File: src/rtl/fetch_pkg.sv
// Shared types for the instruction prefetch stage: FSM states and queue entry layout.
package fetch_pkg;

   localparam int FETCH_DW    = 32;
   localparam int INSTR_BYTES = 4;

   typedef enum logic [1:0] {
      IDLE    = 2'd0,
      WAIT    = 2'd1,
      DISCARD = 2'd2
   } fetch_state_e;

   typedef struct packed {
      logic [FETCH_DW-1:0] pc;
      logic [FETCH_DW-1:0] instr;
   } fetch_entry_t;

endpackage

File: src/rtl/fetch_queue_if.sv
// Fetch-side bundle: instruction memory request/response, decode handshake and redirect.
interface fetch_queue_if #(
   parameter int DW = 32,
   parameter int CW = 3
);
   logic          redirect_i;
   logic [DW-1:0] redirect_pc_i;
   logic          imem_req_o;
   logic [DW-1:0] imem_addr_o;
   logic          imem_rvalid_i;
   logic [DW-1:0] imem_rdata_i;
   logic          instr_valid_o;
   logic [DW-1:0] instr_o;
   logic [DW-1:0] instr_pc_o;
   logic          instr_ready_i;
   logic [CW-1:0] count_o;

   modport master (
      input  redirect_i, redirect_pc_i, imem_rvalid_i, imem_rdata_i, instr_ready_i,
      output imem_req_o, imem_addr_o, instr_valid_o, instr_o, instr_pc_o, count_o
   );

   modport slave (
      output redirect_i, redirect_pc_i, imem_rvalid_i, imem_rdata_i, instr_ready_i,
      input  imem_req_o, imem_addr_o, instr_valid_o, instr_o, instr_pc_o, count_o
   );
endinterface

File: src/rtl/fetch_fifo.sv
// Small synchronous queue of {pc, instr} entries with flush; head holds its last value when empty.
module fetch_fifo
   import fetch_pkg::*;
#(
   parameter int DEPTH = 4
) (
   input  logic                         clk,
   input  logic                         rst,
   input  logic                         push,
   input  fetch_entry_t                 push_data,
   input  logic                         pop,
   input  logic                         flush,
   output fetch_entry_t                 head,
   output logic [$clog2(DEPTH+1)-1:0]   count
);
   localparam int CW = $clog2(DEPTH+1);
   localparam int PW = $clog2(DEPTH);

   fetch_entry_t  mem [DEPTH];
   fetch_entry_t  last_q;
   logic [PW-1:0] wr_ptr;
   logic [PW-1:0] rd_ptr;

   always_ff @(posedge clk) begin
      if (push && !flush) mem[wr_ptr] <= push_data;
   end

   always_ff @(posedge clk or posedge rst) begin
      if (rst) begin
         wr_ptr <= '0;
         rd_ptr <= '0;
         count  <= '0;
         last_q <= '0;
      end else begin
         last_q <= head;
         if (flush) begin
            wr_ptr <= '0;
            rd_ptr <= '0;
            count  <= '0;
         end else begin
            if (push) wr_ptr <= wr_ptr + PW'(1);
            if (pop)  rd_ptr <= rd_ptr + PW'(1);
            case ({push, pop})
               2'b10:   count <= count + CW'(1);
               2'b01:   count <= count - CW'(1);
               default: ;
            endcase
         end
      end
   end

   // last_q keeps the most recently presented head visible once the queue drains
   assign head = (count != '0) ? mem[rd_ptr] : last_q;

endmodule

File: src/rtl/fetch_queue.sv
// Instruction prefetch: sequential fetch with one outstanding request, queued results, redirect flush.
//   state   | meaning
//   IDLE    | no request outstanding
//   WAIT    | one request outstanding, response will be queued
//   DISCARD | one request outstanding, response belongs to a flushed path
module fetch_queue
   import fetch_pkg::*;
#(
   parameter int            DW       = 32,
   parameter int            DEPTH    = 4,
   parameter logic [DW-1:0] RESET_PC = '0
) (
   input  logic          clk,
   input  logic          rst,
   fetch_queue_if.master fq
);
   localparam int CW = $clog2(DEPTH+1);

   fetch_state_e  state_q, state_d;
   logic [DW-1:0] fetch_pc_q;
   logic [DW-1:0] req_pc_q;
   logic [CW-1:0] count;
   logic [CW:0]   occ_next;
   logic          push, pop, issue, space;
   fetch_entry_t  push_data, head;

   assign push     = (state_q == WAIT) && fq.imem_rvalid_i && !fq.redirect_i;
   assign occ_next = {1'b0, count} + {{CW{1'b0}}, push};
   // pop is left out on purpose so instr_ready_i never reaches imem_req_o
   assign space    = occ_next < (CW+1)'(DEPTH);
   assign issue    = !rst && !fq.redirect_i && space &&
                     ((state_q == IDLE) || ((state_q == WAIT) && fq.imem_rvalid_i));
   assign pop      = (count != '0) && fq.instr_ready_i && !fq.redirect_i;
   assign push_data = '{pc: req_pc_q, instr: fq.imem_rdata_i};

   always_comb begin
      state_d = state_q;
      case (state_q)
         IDLE: begin
            if (issue) state_d = WAIT;
         end
         WAIT: begin
            if (fq.redirect_i)         state_d = fq.imem_rvalid_i ? IDLE : DISCARD;
            else if (fq.imem_rvalid_i) state_d = issue ? WAIT : IDLE;
         end
         DISCARD: begin
            if (fq.imem_rvalid_i) state_d = IDLE;
         end
         default: state_d = IDLE;
      endcase
   end

   always_ff @(posedge clk or posedge rst) begin
      if (rst) begin
         state_q    <= IDLE;
         fetch_pc_q <= RESET_PC;
         req_pc_q   <= '0;
      end else begin
         state_q <= state_d;
         if (fq.redirect_i) begin
            fetch_pc_q <= fq.redirect_pc_i & ~DW'(INSTR_BYTES-1);
         end else if (issue) begin
            fetch_pc_q <= fetch_pc_q + DW'(INSTR_BYTES);
            req_pc_q   <= fetch_pc_q;
         end
      end
   end

   fetch_fifo #(.DEPTH(DEPTH)) u_fifo (
      .clk       (clk),
      .rst       (rst),
      .push      (push),
      .push_data (push_data),
      .pop       (pop),
      .flush     (fq.redirect_i),
      .head      (head),
      .count     (count)
   );

   assign fq.imem_req_o    = issue;
   assign fq.imem_addr_o   = issue ? fetch_pc_q : '0;
   assign fq.instr_valid_o = (count != '0);
   assign fq.instr_o       = head.instr;
   assign fq.instr_pc_o    = head.pc;
   assign fq.count_o       = count;

endmodule

File: src/flat_wrapper.sv
// flat-port wrapper written by rule: the top's interface ports become plain ports
module fetch_queue_flat import fetch_pkg::*;
#(
   parameter int            DW       = 32,
   parameter int            DEPTH    = 4,
   parameter logic [DW-1:0] RESET_PC = '0
)
  (clk, rst, fq_redirect_i, fq_redirect_pc_i, fq_imem_rvalid_i, fq_imem_rdata_i, fq_instr_ready_i, fq_imem_req_o, fq_imem_addr_o, fq_instr_valid_o, fq_instr_o, fq_instr_pc_o, fq_count_o);
  fetch_queue_if #(.DW(DW), .CW(($clog2(DEPTH+1)))) fq_i ();
  input  logic clk;
  input  logic rst;
  input wire logic [$bits(fq_i.redirect_i)-1:0] fq_redirect_i;
  input wire logic [$bits(fq_i.redirect_pc_i)-1:0] fq_redirect_pc_i;
  input wire logic [$bits(fq_i.imem_rvalid_i)-1:0] fq_imem_rvalid_i;
  input wire logic [$bits(fq_i.imem_rdata_i)-1:0] fq_imem_rdata_i;
  input wire logic [$bits(fq_i.instr_ready_i)-1:0] fq_instr_ready_i;
  output wire logic [$bits(fq_i.imem_req_o)-1:0] fq_imem_req_o;
  output wire logic [$bits(fq_i.imem_addr_o)-1:0] fq_imem_addr_o;
  output wire logic [$bits(fq_i.instr_valid_o)-1:0] fq_instr_valid_o;
  output wire logic [$bits(fq_i.instr_o)-1:0] fq_instr_o;
  output wire logic [$bits(fq_i.instr_pc_o)-1:0] fq_instr_pc_o;
  output wire logic [$bits(fq_i.count_o)-1:0] fq_count_o;
  assign fq_i.redirect_i = fq_redirect_i;
  assign fq_i.redirect_pc_i = fq_redirect_pc_i;
  assign fq_i.imem_rvalid_i = fq_imem_rvalid_i;
  assign fq_i.imem_rdata_i = fq_imem_rdata_i;
  assign fq_i.instr_ready_i = fq_instr_ready_i;
  assign fq_imem_req_o = fq_i.imem_req_o;
  assign fq_imem_addr_o = fq_i.imem_addr_o;
  assign fq_instr_valid_o = fq_i.instr_valid_o;
  assign fq_instr_o = fq_i.instr_o;
  assign fq_instr_pc_o = fq_i.instr_pc_o;
  assign fq_count_o = fq_i.count_o;
  fetch_queue #(.DW(DW), .DEPTH(DEPTH), .RESET_PC(RESET_PC)) u_core (.clk(clk), .rst(rst), .fq(fq_i));
endmodule
File: config.mk
export PLATFORM = asap7
export DESIGN_NAME = fetch_queue_flat
export DESIGN_NICKNAME = d
export VERILOG_FILES = /design/src/rtl/fetch_pkg.sv /design/src/rtl/fetch_queue_if.sv /design/src/rtl/fetch_fifo.sv /design/src/rtl/fetch_queue.sv /design/src/flat_wrapper.sv
export SDC_FILE = /design/constraint.sdc
export NUM_CORES = 1
export LEC_CHECK = 0
export ABC_AREA = 1
export BUFFER_PORTS_ARGS = -buffer_cell BUFx2_ASAP7_75t_R
export CAP_MARGIN = 15
export CORE_ASPECT_RATIO = 1.4
export CORE_MARGIN = 1
export CORE_UTILIZATION = 40
export CORNER = BC
export DETAILED_ROUTE_END_ITERATION = 16
export GPL_TIMING_DRIVEN = 0
export PLACE_DENSITY_LB_ADDON = 0.1
export SETUP_SLACK_MARGIN = 20.0
export SYNTH_ARGS = -nofsm -noshare
export SYNTH_HDL_FRONTEND = slang
export SYNTH_SLANG_ARGS = --single-unit
File: constraint.sdc
# times in ps, capacitances in fF
create_clock -name clk -period 340 [get_ports clk]
set_input_delay 17 -clock clk [delete_from_list [all_inputs] [get_ports clk]]
set_output_delay 17 -clock clk [all_outputs]
set_load 10 [all_outputs]
==> results of run 1 <==
==> cell type report <==
class | instances | area [um2]
sequential | 381 | 123
multi-input combinational | 1212 | 118
timing repair buffer | 376 | 28.3
fill | 3582 | 348
tap | 226 | 6.59
inverter | 363 | 16.0
tie | 135 | 5.90
clock buffer | 26 | 7.35
buffer | 126 | 11.2
clock inverter | 11 | 1.55
==> cells in the final DEF, fill, tap and decap left out, types with 3 or more instances in the layout <==
cell type    instances
INVx3                8
BUFx4f              10
XOR2x2               6
OAI21x1             85
BUFx8                3
AOI21x1             14
AOI22x1             69
BUFx16f             21
BUFx3               40
INVx2                5
DFFASRHQNx1        133
OA21x2             190
NOR2x2               7
NAND2x1             84
NAND3x1             16
INVx1              355
DFFHQNx1           248
OR4x1                4
OR3x1                6
AND2x2              48
TIEHIx1            133
AND3x1               7
AO21x1             296
BUFx6f              17
BUFx2              433
NOR2x1             372
BUFx12               4
==> per-stage QoR <==
stage,instances,TNS (ps),power (W)
finish,2856,0,0.00800
global route,2856,0,0.00824
CTS,2853,0,0.00804
detailed placement,2611,0,0.00668
global placement,2608,-5046,0.00667
floorplan,2217,0,0.00600
==> worst paths after layout <==
check / startpoint / to / slack [ps] / depth (start not counted)
max: u_core.u_fifo.count[2]$_DFFE_PP0P_ / fq_instr_o[9] / 30 / 6
min: fq_redirect_pc_i[21] / u_core.fetch_pc_q[21]$_DFFE_PP0P_ / 5 / 7
max reg2reg: u_core.u_fifo.count[1]$_DFFE_PP0P_ / u_core.fetch_pc_q[10]$_DFFE_PP0P_ / 64 / 12
min reg2reg: u_core.u_fifo.last_q[36]$_DFF_PP0_ / u_core.u_fifo.last_q[36]$_DFF_PP0_ / 38 / 1
max in group asynchronous: rst / u_core.u_fifo.last_q[29]$_DFF_PP0_ / 254 / 8
min in group asynchronous: rst / u_core.u_fifo.count[0]$_DFFE_PP0P_ / 13 / 7
==> repair_timing <==
action                     CTS  global route
setup buffers                4             2
hold endpoints to repair   220             1
pin swaps                    0             0
setup endpoints to repair   62            68
gates resized for setup     17            12
hold buffers               201             1
==> report_power, final <==
part | leakage, nW | internal [W] | switching [W] | total (W)
clock network | 8.27 | 0.000638 | 0.000647 | 0.00129
registers | 55.3 | 0.00256 | 0.000345 | 0.00290
logic | 114 | 0.00140 | 0.00242 | 0.00382
total | 178 | 0.00459 | 0.00341 | 0.00800
==> tightest hold or removal path, delay by kind of cell <==
kind	cells	cell delay, ps
AO/OA/AOI/OAI	2	11
buffers and inverters	4	47
AND/OR/NAND/NOR	1	13
==> flip-flops by register name, summed over array words and instances, names as in the netlist <==
name                  count
u_core.u_fifo.mem       248
u_core.u_fifo.last_q     64
u_core.fetch_pc_q        30
u_core.req_pc_q          30
u_core.u_fifo.count       3
u_core.state_q            2
u_core.u_fifo.rd_ptr      2
u_core.u_fifo.wr_ptr      2
==> cell families after synthesis <==
family                 synth area share
other                          0.000327
XOR/XNOR                        0.00419
AO/OA/AOI/OAI                     0.250
AND/OR/NAND/NOR                   0.187
buffers and inverters             0.100
flip-flops                        0.458
==> synthesized netlist by cell type, drive strengths merged <==
cell type / count
AND2: 49
AND3: 7
AO21: 296
AOI21: 14
AOI22: 69
BUF: 126
DFFASRHQN: 133
DFFHQN: 248
INV: 363
NAND2: 86
NAND3: 17
NOR2: 379
NOR3: 1
OA21: 190
OA211: 1
OAI21: 85
OR2: 1
OR3: 6
OR4: 4
TIEHI: 1
TIELO: 1
XNOR2: 1
XOR2: 6
==> layer usage <==
layer | part of all wire | up-vias | GRT usage
M1 | - | 7465 | -
M2 | 0.40 | 10571 | 0.235
M3 | 0.52 | 801 | 0.218
M4 | 0.069 | 100 | 0.0177
M5 | 0.014 | 0 | 0.0120
M6 | 0 | 0 | 0
M7 | 0 | - | 0
==> results.py, run 1 <==
metrics = {
    "place": {
        "place_area_um2": 293,
        "hpwlAfterDp_um": 4600,
        "gp_congestion": 0.545,
        "dp_slack_ps": 62.8,
        "io_buffers": 165,
    },
    "timing": {
        "fin_skew_ps": 8.34,
        "hold_viol": 0,
        "rsz0062_at_grt": "false",
        "fmax_ghz": 3.23,
        "tightest_slew_ps": 114,
        "setup_ws_ps": 30.4,
        "hold_ws_ps": 4.75,
        "slew_viol_final": 0,
        "setup_viol_count_final": 0,
        "min_period_ps": 310,
        "max-slew-margin-rel": 0.643,
        "finalCritPeriodShare": 0.911,
    },
    "critical_path": {
        "cpLargestDelayFamily": "buffers and inverters",
        "cp-start-kind": "flip-flop",
        "critPathMaxFanout": 10,
        "path_cells": "AND3x1 > BUFx2 > BUFx4f > BUFx4f > AOI22x1 > BUFx2",
        "critPathBufInv": 4,
        "endpoint_kind": "output pin",
        "arrival_ps": 293,
        "cp_slowest_cell": "DFFASRHQNx1",
        "required_ps": 323,
        "critical_path_class": "reg2out",
        "slowest_delay_ps": 52,
    },
    "synth": {
        "synth_area_leaders": "DFFHQNx1 27%, DFFASRHQNx1 19%, NOR2x1 12%, AO21x1 9.7%, OA21x2 7.2%",
        "synth-seq-cells": 381,
        "synthCells": 2084,
        "ys_types": 32,
        "syn-cell-area_um2": 268,
        "yosys_warnings": 1,
        "yosysSeqAreaShare": 0.458,
        "postSynthAreaPerCell_um2": 0.129,
        "yosysTopAreaCellShare": 0.270,
        "yosys.area.top_type": "DFFHQNx1",
    },
    "clock_tree": {
        "numCtsBuffers": 21,
        "clkLatencyLatePin_ps": 71,
        "cts_max_path_buffers": 3,
        "clock_sinks": 381,
        "path_clk_slew_ps": 18,
        "cts_root_buffer": "BUFx8",
        "h-tree-depth": 1,
        "cts_tree": "done",
    },
    "drt": {
        "wl_per_cell_um": 2.28,
        "dr_wl_m4_um": 450,
        "wl_m2_um": 2620,
        "via_count": 18937,
        "viasPerCell": 6.63,
        "drtIter0Drc": 301,
        "postRouteAntennaNets": 0,
        "drc": 0,
        "routed_wirelength_um": 6520,
        "dr.pass1.iters": 4,
        "m3WireLength_um": 3360,
    },
    "floorplan": {
        "die_width_um": 23.9,
        "pin_count": 170,
        "die_h_um": 32.6,
        "coreArea_um2": 666,
        "die-area_um2": 779,
        "initial_utilization": 0.403,
        "fp-row-count": 113,
    },
    "worst_hold_path": {
        "hold_path_class": "in2reg",
    },
    "finish": {
        "post-route-util": 0.478,
        "final_area_um2": 318,
        "layout.nets": 2685,
        "drive_gt1_frac": 0.306,
        "insertedDiodeCount": 0,
        "area_growth_pct": 18.7,
    },
    "power": {
        "p_per_area_mw_per_mm2": 25200,
        "leakage_nw": 178,
        "ir_drop_uv": 10800,
    },
    "job": {
        "max-cap-violations": 0,
    },
    "global_route": {
        "grt_usage": 0.0998,
        "grt_pass1_wl_um": 9900,
        "grt_max_degree": 43,
        "grt_pass1_vias": 17824,
        "grt_overflow": 0,
    },
    "run_status": {
        "status": "finished, final reports clean",
    },
}
(Power assumes the default switching activity.)
==> run 2: changes to the inputs <==
Settings changed: CTS_BUF_LIST set to BUFx4_ASAP7_75t_R, CTS_CLUSTER_DIAMETER set to 10.
==> run 2 against run 1 <==
Against the previous run:
- clock skew down 2.8 ps
- largest power group unchanged
- hold slack better by 2.1 ps
- critical path depth up 2
- critical path type unchanged
- largest cell class unchanged
==> results.py, run 2 (same netlist as run 1, synthesis figures left out) <==
metrics = {
    "run_status": {
        "status": "finished, final reports clean",
    },
    "drt": {
        "via_count": 19517,
        "wl_m2_um": 2620,
        "routed_wirelength_um": 6670,
        "drtIter0Drc": 286,
        "dr_wl_m4_um": 506,
        "postRouteAntennaNets": 0,
        "wl_per_cell_um": 2.23,
        "m3WireLength_um": 3400,
        "drc": 0,
        "dr.pass1.iters": 4,
        "viasPerCell": 6.52,
        "top_layer": "M6",
    },
    "timing": {
        "finalCritPeriodShare": 0.897,
        "fmax_ghz": 3.28,
        "setup_ws_ps": 35.0,
        "rsz0062_at_grt": "true",
        "min_period_ps": 305,
        "setup_viol_count_final": 0,
        "slew_viol_final": 0,
        "fin_skew_ps": 5.51,
        "max-slew-margin-rel": 0.635,
        "tightest_slew_ps": 117,
        "hold_ws_ps": 6.90,
        "hold_viol": 0,
    },
    "place": {
        "gp_congestion": 0.545,
        "place_area_um2": 293,
        "dp_cells": 2611,
        "io_buffers": 165,
        "hpwlAfterDp_um": 4600,
        "dp_slack_ps": 62.8,
    },
    "global_route": {
        "grt_max_degree": 43,
        "grt_pass1_wl_um": 10200,
        "grt_overflow": 0,
        "grt_usage": 0.104,
        "grt_pass1_vias": 18575,
    },
    "clock_tree": {
        "cts_tree": "done",
        "h-tree-depth": 3,
        "numCtsBuffers": 68,
        "path_clk_slew_ps": 14,
        "clock_sinks": 381,
        "cts_max_path_buffers": 3,
        "clkLatencyLatePin_ps": 77,
        "cts_root_buffer": "BUFx4",
    },
    "floorplan": {
        "coreArea_um2": 666,
        "initial_utilization": 0.403,
        "die_h_um": 32.6,
        "die-area_um2": 779,
        "die_width_um": 23.9,
        "fp-row-count": 113,
        "pin_count": 170,
    },
    "finish": {
        "area_growth_pct": 21.6,
        "top_regs": "u_core.u_fifo.mem: 248 flops, u_core.u_fifo.last_q: 64 flops",
        "largest_register_ffs": 248,
        "insertedDiodeCount": 0,
        "top_register": "u_core.u_fifo.mem",
        "final_common_cell": "BUFx2",
        "final_area_um2": 326,
        "instances_no_fill": 2993,
        "layout.nets": 2782,
        "layout_common_cells": "460 x BUFx2, 372 x NOR2x1, 358 x INVx1",
        "drive_gt1_frac": 0.339,
    },
    "job": {
        "max-cap-violations": 0,
    },
    "critical_path": {
        "arrival_ps": 288,
        "critPathMaxFanout": 10,
        "path_cells": "BUFx3 > INVx4 > BUFx2 > OA21x2 > OA21x2 > NOR2x1 > AOI22x1 > BUFx4f",
        "cp-start-kind": "flip-flop",
        "slowest_delay_ps": 39,
        "critPathBufInv": 4,
        "endpoint_kind": "output pin",
        "required_ps": 323,
        "cpLargestDelayFamily": "buffers and inverters",
        "r2r_slack_ps": 69,
        "cp_common_cell": "OA21x2",
        "critical_path_class": "reg2out",
        "cp_slowest_cell": "DFFASRHQNx1",
    },
    "power": {
        "fin_total_pwr_w": 0.00824,
        "ir_drop_uv": 11100,
        "leakage_nw": 182,
        "p_per_area_mw_per_mm2": 25300,
    },
    "worst_hold_path": {
        "hold_path_class": "in2reg",
    },
}
[run 2: metrics by stage]
| step | utilization | TNS [ps] |
|---|---|---|
| after floorplan | - | 0 |
| after global routing | 0.489 | 0 |
| final | 0.489 | 0 |
| after global placement | 0.439 | -5046 |
| after CTS | 0.488 | 0 |
| after detailed placement | 0.441 | 0 |
[run 2: power breakdown]
| group | internal, W | switching (W) |
|---|---|---|
| sequential | 0.00256 | 0.000345 |
| combinational | 0.00145 | 0.00243 |
| clock | 0.000821 | 0.000637 |
[run 2: final timing paths]
check	startpoint	endpoint	depth (start not counted)
max	u_core.u_fifo.rd_ptr[0]$_DFFE_PP0P_	fq_instr_pc_o[15]	8
min	fq_imem_rdata_i[10]	u_core.u_fifo.mem[3][10]$_DFFE_PP_	7
max reg2reg	u_core.u_fifo.count[1]$_DFFE_PP0P_	u_core.fetch_pc_q[10]$_DFFE_PP0P_	12
min reg2reg	u_core.u_fifo.last_q[4]$_DFF_PP0_	u_core.u_fifo.last_q[4]$_DFF_PP0_	1
max in group asynchronous	rst	u_core.u_fifo.last_q[31]$_DFF_PP0_	9
min in group asynchronous	rst	u_core.u_fifo.count[2]$_DFFE_PP0P_	8
[run 2: final cells by class]
class | instances | area [um2]
well taps | 226 | 6.59
multi-input cells | 1212 | 118
plain buffers | 126 | 11.4
inverters | 363 | 16.1
flip-flops and latches | 381 | 123
clock inverters | 6 | 0.321
clock buffers | 118 | 12.0
fillers | 3651 | 340
tie cells | 135 | 5.90
repair buffers | 426 | 32.4
[run 2: layer usage]
layer	vias up	GRT usage
M3	846	0.221
M4	156	0.0253
M2	10814	0.234
M1	7699	-
M6	0	0
M7	-	0
M5	2	0.0225
[run 2: timing repair]
action | CTS | global route
pin swaps | 0 | 1
gates resized for setup | 24 | 35
hold buffers | 249 | 0
setup buffers | 4 | 5
endpoints found under the setup margin | 63 | 90
hold endpoints to repair | 239 | 0
[run 2: worst reg2reg max path, stage by stage, from the launching register on]
cell and delay, ps:
DFFASRHQNx1 47, BUFx3 20, NOR2x2 11, NAND2x1 12, NAND3x2 21, NOR2x2 22, BUFx3 22, NOR2x2 23
BUFx6f 30, AOI22x1 11, BUFx2 16, NAND2x1 8, BUFx2 14
==> run 3: changes to the inputs <==
Settings changed: RECOVER_POWER set to 100.
==> run 3 against run 2 <==
Against the previous run:
- non-clock buffer count is the same
- power decreased by 0.54%
- hold slack better by 0.073 ps
- first-iteration DRC count rose by 13%
- fmax is 2.9% lower
- register-to-register slack got worse by 32 ps
- count of clock-buffer cells in the layout stayed put
- utilization decreased by 0.40 points
- worst setup slack worse by 9.2 ps
- routed wire length is 0.21% higher
- clock skew is essentially flat
- via count decreased by 0.18%
==> results.py, run 3 (same netlist as run 1, synthesis figures left out) <==
metrics = {
    "drt": {
        "drtIter0Drc": 322,
        "drc": 0,
        "routed_wirelength_um": 6680,
        "wl_per_cell_um": 2.23,
        "postRouteAntennaNets": 0,
        "via_count": 19481,
        "viasPerCell": 6.51,
        "dr.pass1.iters": 3,
    },
    "place": {
        "gp_congestion": 0.545,
        "dp_slack_ps": 62.8,
        "dp_cells": 2611,
        "hpwlAfterDp_um": 4600,
        "io_buffers": 165,
    },
    "clock_tree": {
        "clock_sinks": 381,
        "h-tree-depth": 3,
        "cts_root_buffer": "BUFx4",
        "clkLatencyLatePin_ps": 77,
        "path_clk_slew_ps": 14,
        "cts_tree": "done",
        "cts_max_path_buffers": 3,
        "numCtsBuffers": 68,
    },
    "power": {
        "p_int_w": 0.00479,
        "p_per_area_mw_per_mm2": 25400,
        "fin_total_pwr_w": 0.00820,
        "clkPwrFrac": 0.178,
        "switchingPower_w": 0.00341,
        "leakage_nw": 177,
        "sw_frac_of_total": 0.416,
        "ir_drop_uv": 10600,
        "pwr-share-seq": 0.354,
        "combPwrFrac": 0.468,
    },
    "critical_path": {
        "arrival_ps": 297,
        "critical_path_class": "reg2out",
        "cp-start-kind": "flip-flop",
        "critPathMaxFanout": 10,
        "cp_common_cell": "BUFx2",
        "endpoint_kind": "output pin",
        "r2r_slack_ps": 37,
        "cp_slowest_cell": "DFFASRHQNx1",
        "r2r-start": "u_core.u_fifo.count[1]$_DFFE_PP0P_",
        "path_cells": "BUFx2 > INVx4 > BUFx2 > OA21x2 > OA21x2 > NOR2x1 > AOI22x1 > BUFx2",
        "timing.rr.end": "u_core.fetch_pc_q[10]$_DFFE_PP0P_",
        "required_ps": 323,
        "slowest_delay_ps": 39,
        "ff2ff_path_depth": 12,
    },
    "timing": {
        "setup_ws_ps": 25.8,
        "min_period_ps": 314,
        "hold_viol": 0,
        "fmax_ghz": 3.18,
        "finalCritPeriodShare": 0.924,
        "rsz0062_at_grt": "true",
        "fin_skew_ps": 5.46,
        "setup_tns_ps": 0,
        "setup_viol_count_final": 0,
        "hold_ws_ps": 6.97,
        "tightest_slew_ps": 157,
        "max-slew-margin-rel": 0.508,
        "slew_viol_final": 0,
    },
    "finish": {
        "instances_no_fill": 2993,
        "area_growth_pct": 20.6,
        "top_regs": "u_core.u_fifo.mem: 248 flops, u_core.u_fifo.last_q: 64 flops",
        "layout_common_cells": "515 x BUFx2, 374 x NOR2x1, 361 x INVx1",
        "final_common_cell": "BUFx2",
        "insertedDiodeCount": 0,
        "top_register": "u_core.u_fifo.mem",
        "nFillCells": 3677,
        "largest_register_ffs": 248,
        "layout.nets": 2782,
        "drive_gt1_frac": 0.338,
    },
    "floorplan": {
        "initial_utilization": 0.403,
        "pin_count": 170,
        "die_width_um": 23.9,
        "fp-row-count": 113,
        "die_h_um": 32.6,
        "coreArea_um2": 666,
        "die-area_um2": 779,
    },
    "global_route": {
        "grt_pass1_wl_um": 10200,
        "grt_overflow": 0,
        "grt_pass1_vias": 18575,
        "grt_max_degree": 43,
        "grt_usage": 0.104,
    },
    "job": {
        "max-cap-violations": 0,
    },
    "worst_hold_path": {
        "hold_path_class": "in2reg",
        "hold_start": "fq_imem_rdata_i[10]",
        "holdPathStages": 7,
        "hold_path_end": "u_core.u_fifo.mem[3][10]$_DFFE_PP_",
    },
    "run_status": {
        "status": "finished, final reports clean",
    },
}
==> run 3: cell types whose count changed in the layout (fill, tap and decap cells not counted), moves of 2 or more <==
cell / change
BUFx16f: -3
BUFx4f: -4
BUFx6f: -14
INVx2: -2
BUFx3: -34
BUFx2: +55
INVx1: +3
NOR2x2: -2
NOR2x1: +2
==> run 3: stage by stage <==
| step | instance area, um2 | util |
|---|---|---|
| 5_1_grt | 323 | 0.485 |
| 4_1_cts | 325 | 0.488 |
| 3_3_place_gp | 292 | 0.439 |
| 3_5_place_dp | 293 | 0.441 |
| 2_1_floorplan | 274 | - |
| 6_report | 323 | 0.485 |
==> run 3: critical path: cells and delay by family (launching register included) <==
family,cells,cell delay [ps]
flops,1,38
compound gates,3,57
simple gates,1,9
buf+inv,4,108
==> run 3: worst max-delay path by stage <==
stage,startpoint,to
floorplan,rst,u_core.fetch_pc_q[10]$_DFFE_PP0P_
global placement,rst,u_core.u_fifo.last_q[26]$_DFF_PP0_
detailed placement,u_core.u_fifo.rd_ptr[0]$_DFFE_PP0P_,fq_instr_pc_o[20]
CTS,u_core.u_fifo.count[1]$_DFFE_PP0P_,fq_imem_addr_o[2]
global route,u_core.u_fifo.rd_ptr[0]$_DFFE_PP0P_,fq_instr_pc_o[25]
finish,u_core.u_fifo.rd_ptr[0]$_DFFE_PP0P_,fq_instr_pc_o[14]
==> run 3: repair_timing <==
item | CTS | global route
endpoints found under the setup margin | 63 | 90
pin swaps | 0 | 1
setup buffers | 4 | 5
hold endpoints to repair | 239 | 0
gates resized for setup | 24 | 35
hold buffers | 249 | 0
==> run 3: per-layer routing <==
layer	vias to the layer above	wire length [um]	track usage
M7	-	0	0
M6	0	1	0
M3	848	3400	0.221
M4	155	517	0.0253
M5	2	139	0.0225
M1	7699	-	-
M2	10777	2620	0.234
==> run 3: cell type report <==
cell class | count | area, um2 | area share
clock inverters | 6 | 0.321 | 0.000993
flip-flops and latches | 381 | 123 | 0.380
clock buffers | 118 | 12.0 | 0.0373
plain buffers | 126 | 10.1 | 0.0312
tie cells | 135 | 5.90 | 0.0183
well taps | 226 | 6.59 | 0.0204
inverters | 363 | 16.0 | 0.0495
repair buffers | 426 | 31.3 | 0.0968
multi-input cells | 1212 | 118 | 0.366
==> run 3: power by group through the flow <==
stage          registers (W)  clock network (W)  logic, W
4_1_cts              0.00291            0.00148   0.00385
3_5_place_dp         0.00296                  0   0.00372
3_3_place_gp         0.00297                  0   0.00370
2_1_floorplan        0.00292                  0   0.00308
6_report             0.00291            0.00146   0.00383
5_1_grt              0.00293            0.00154   0.00399
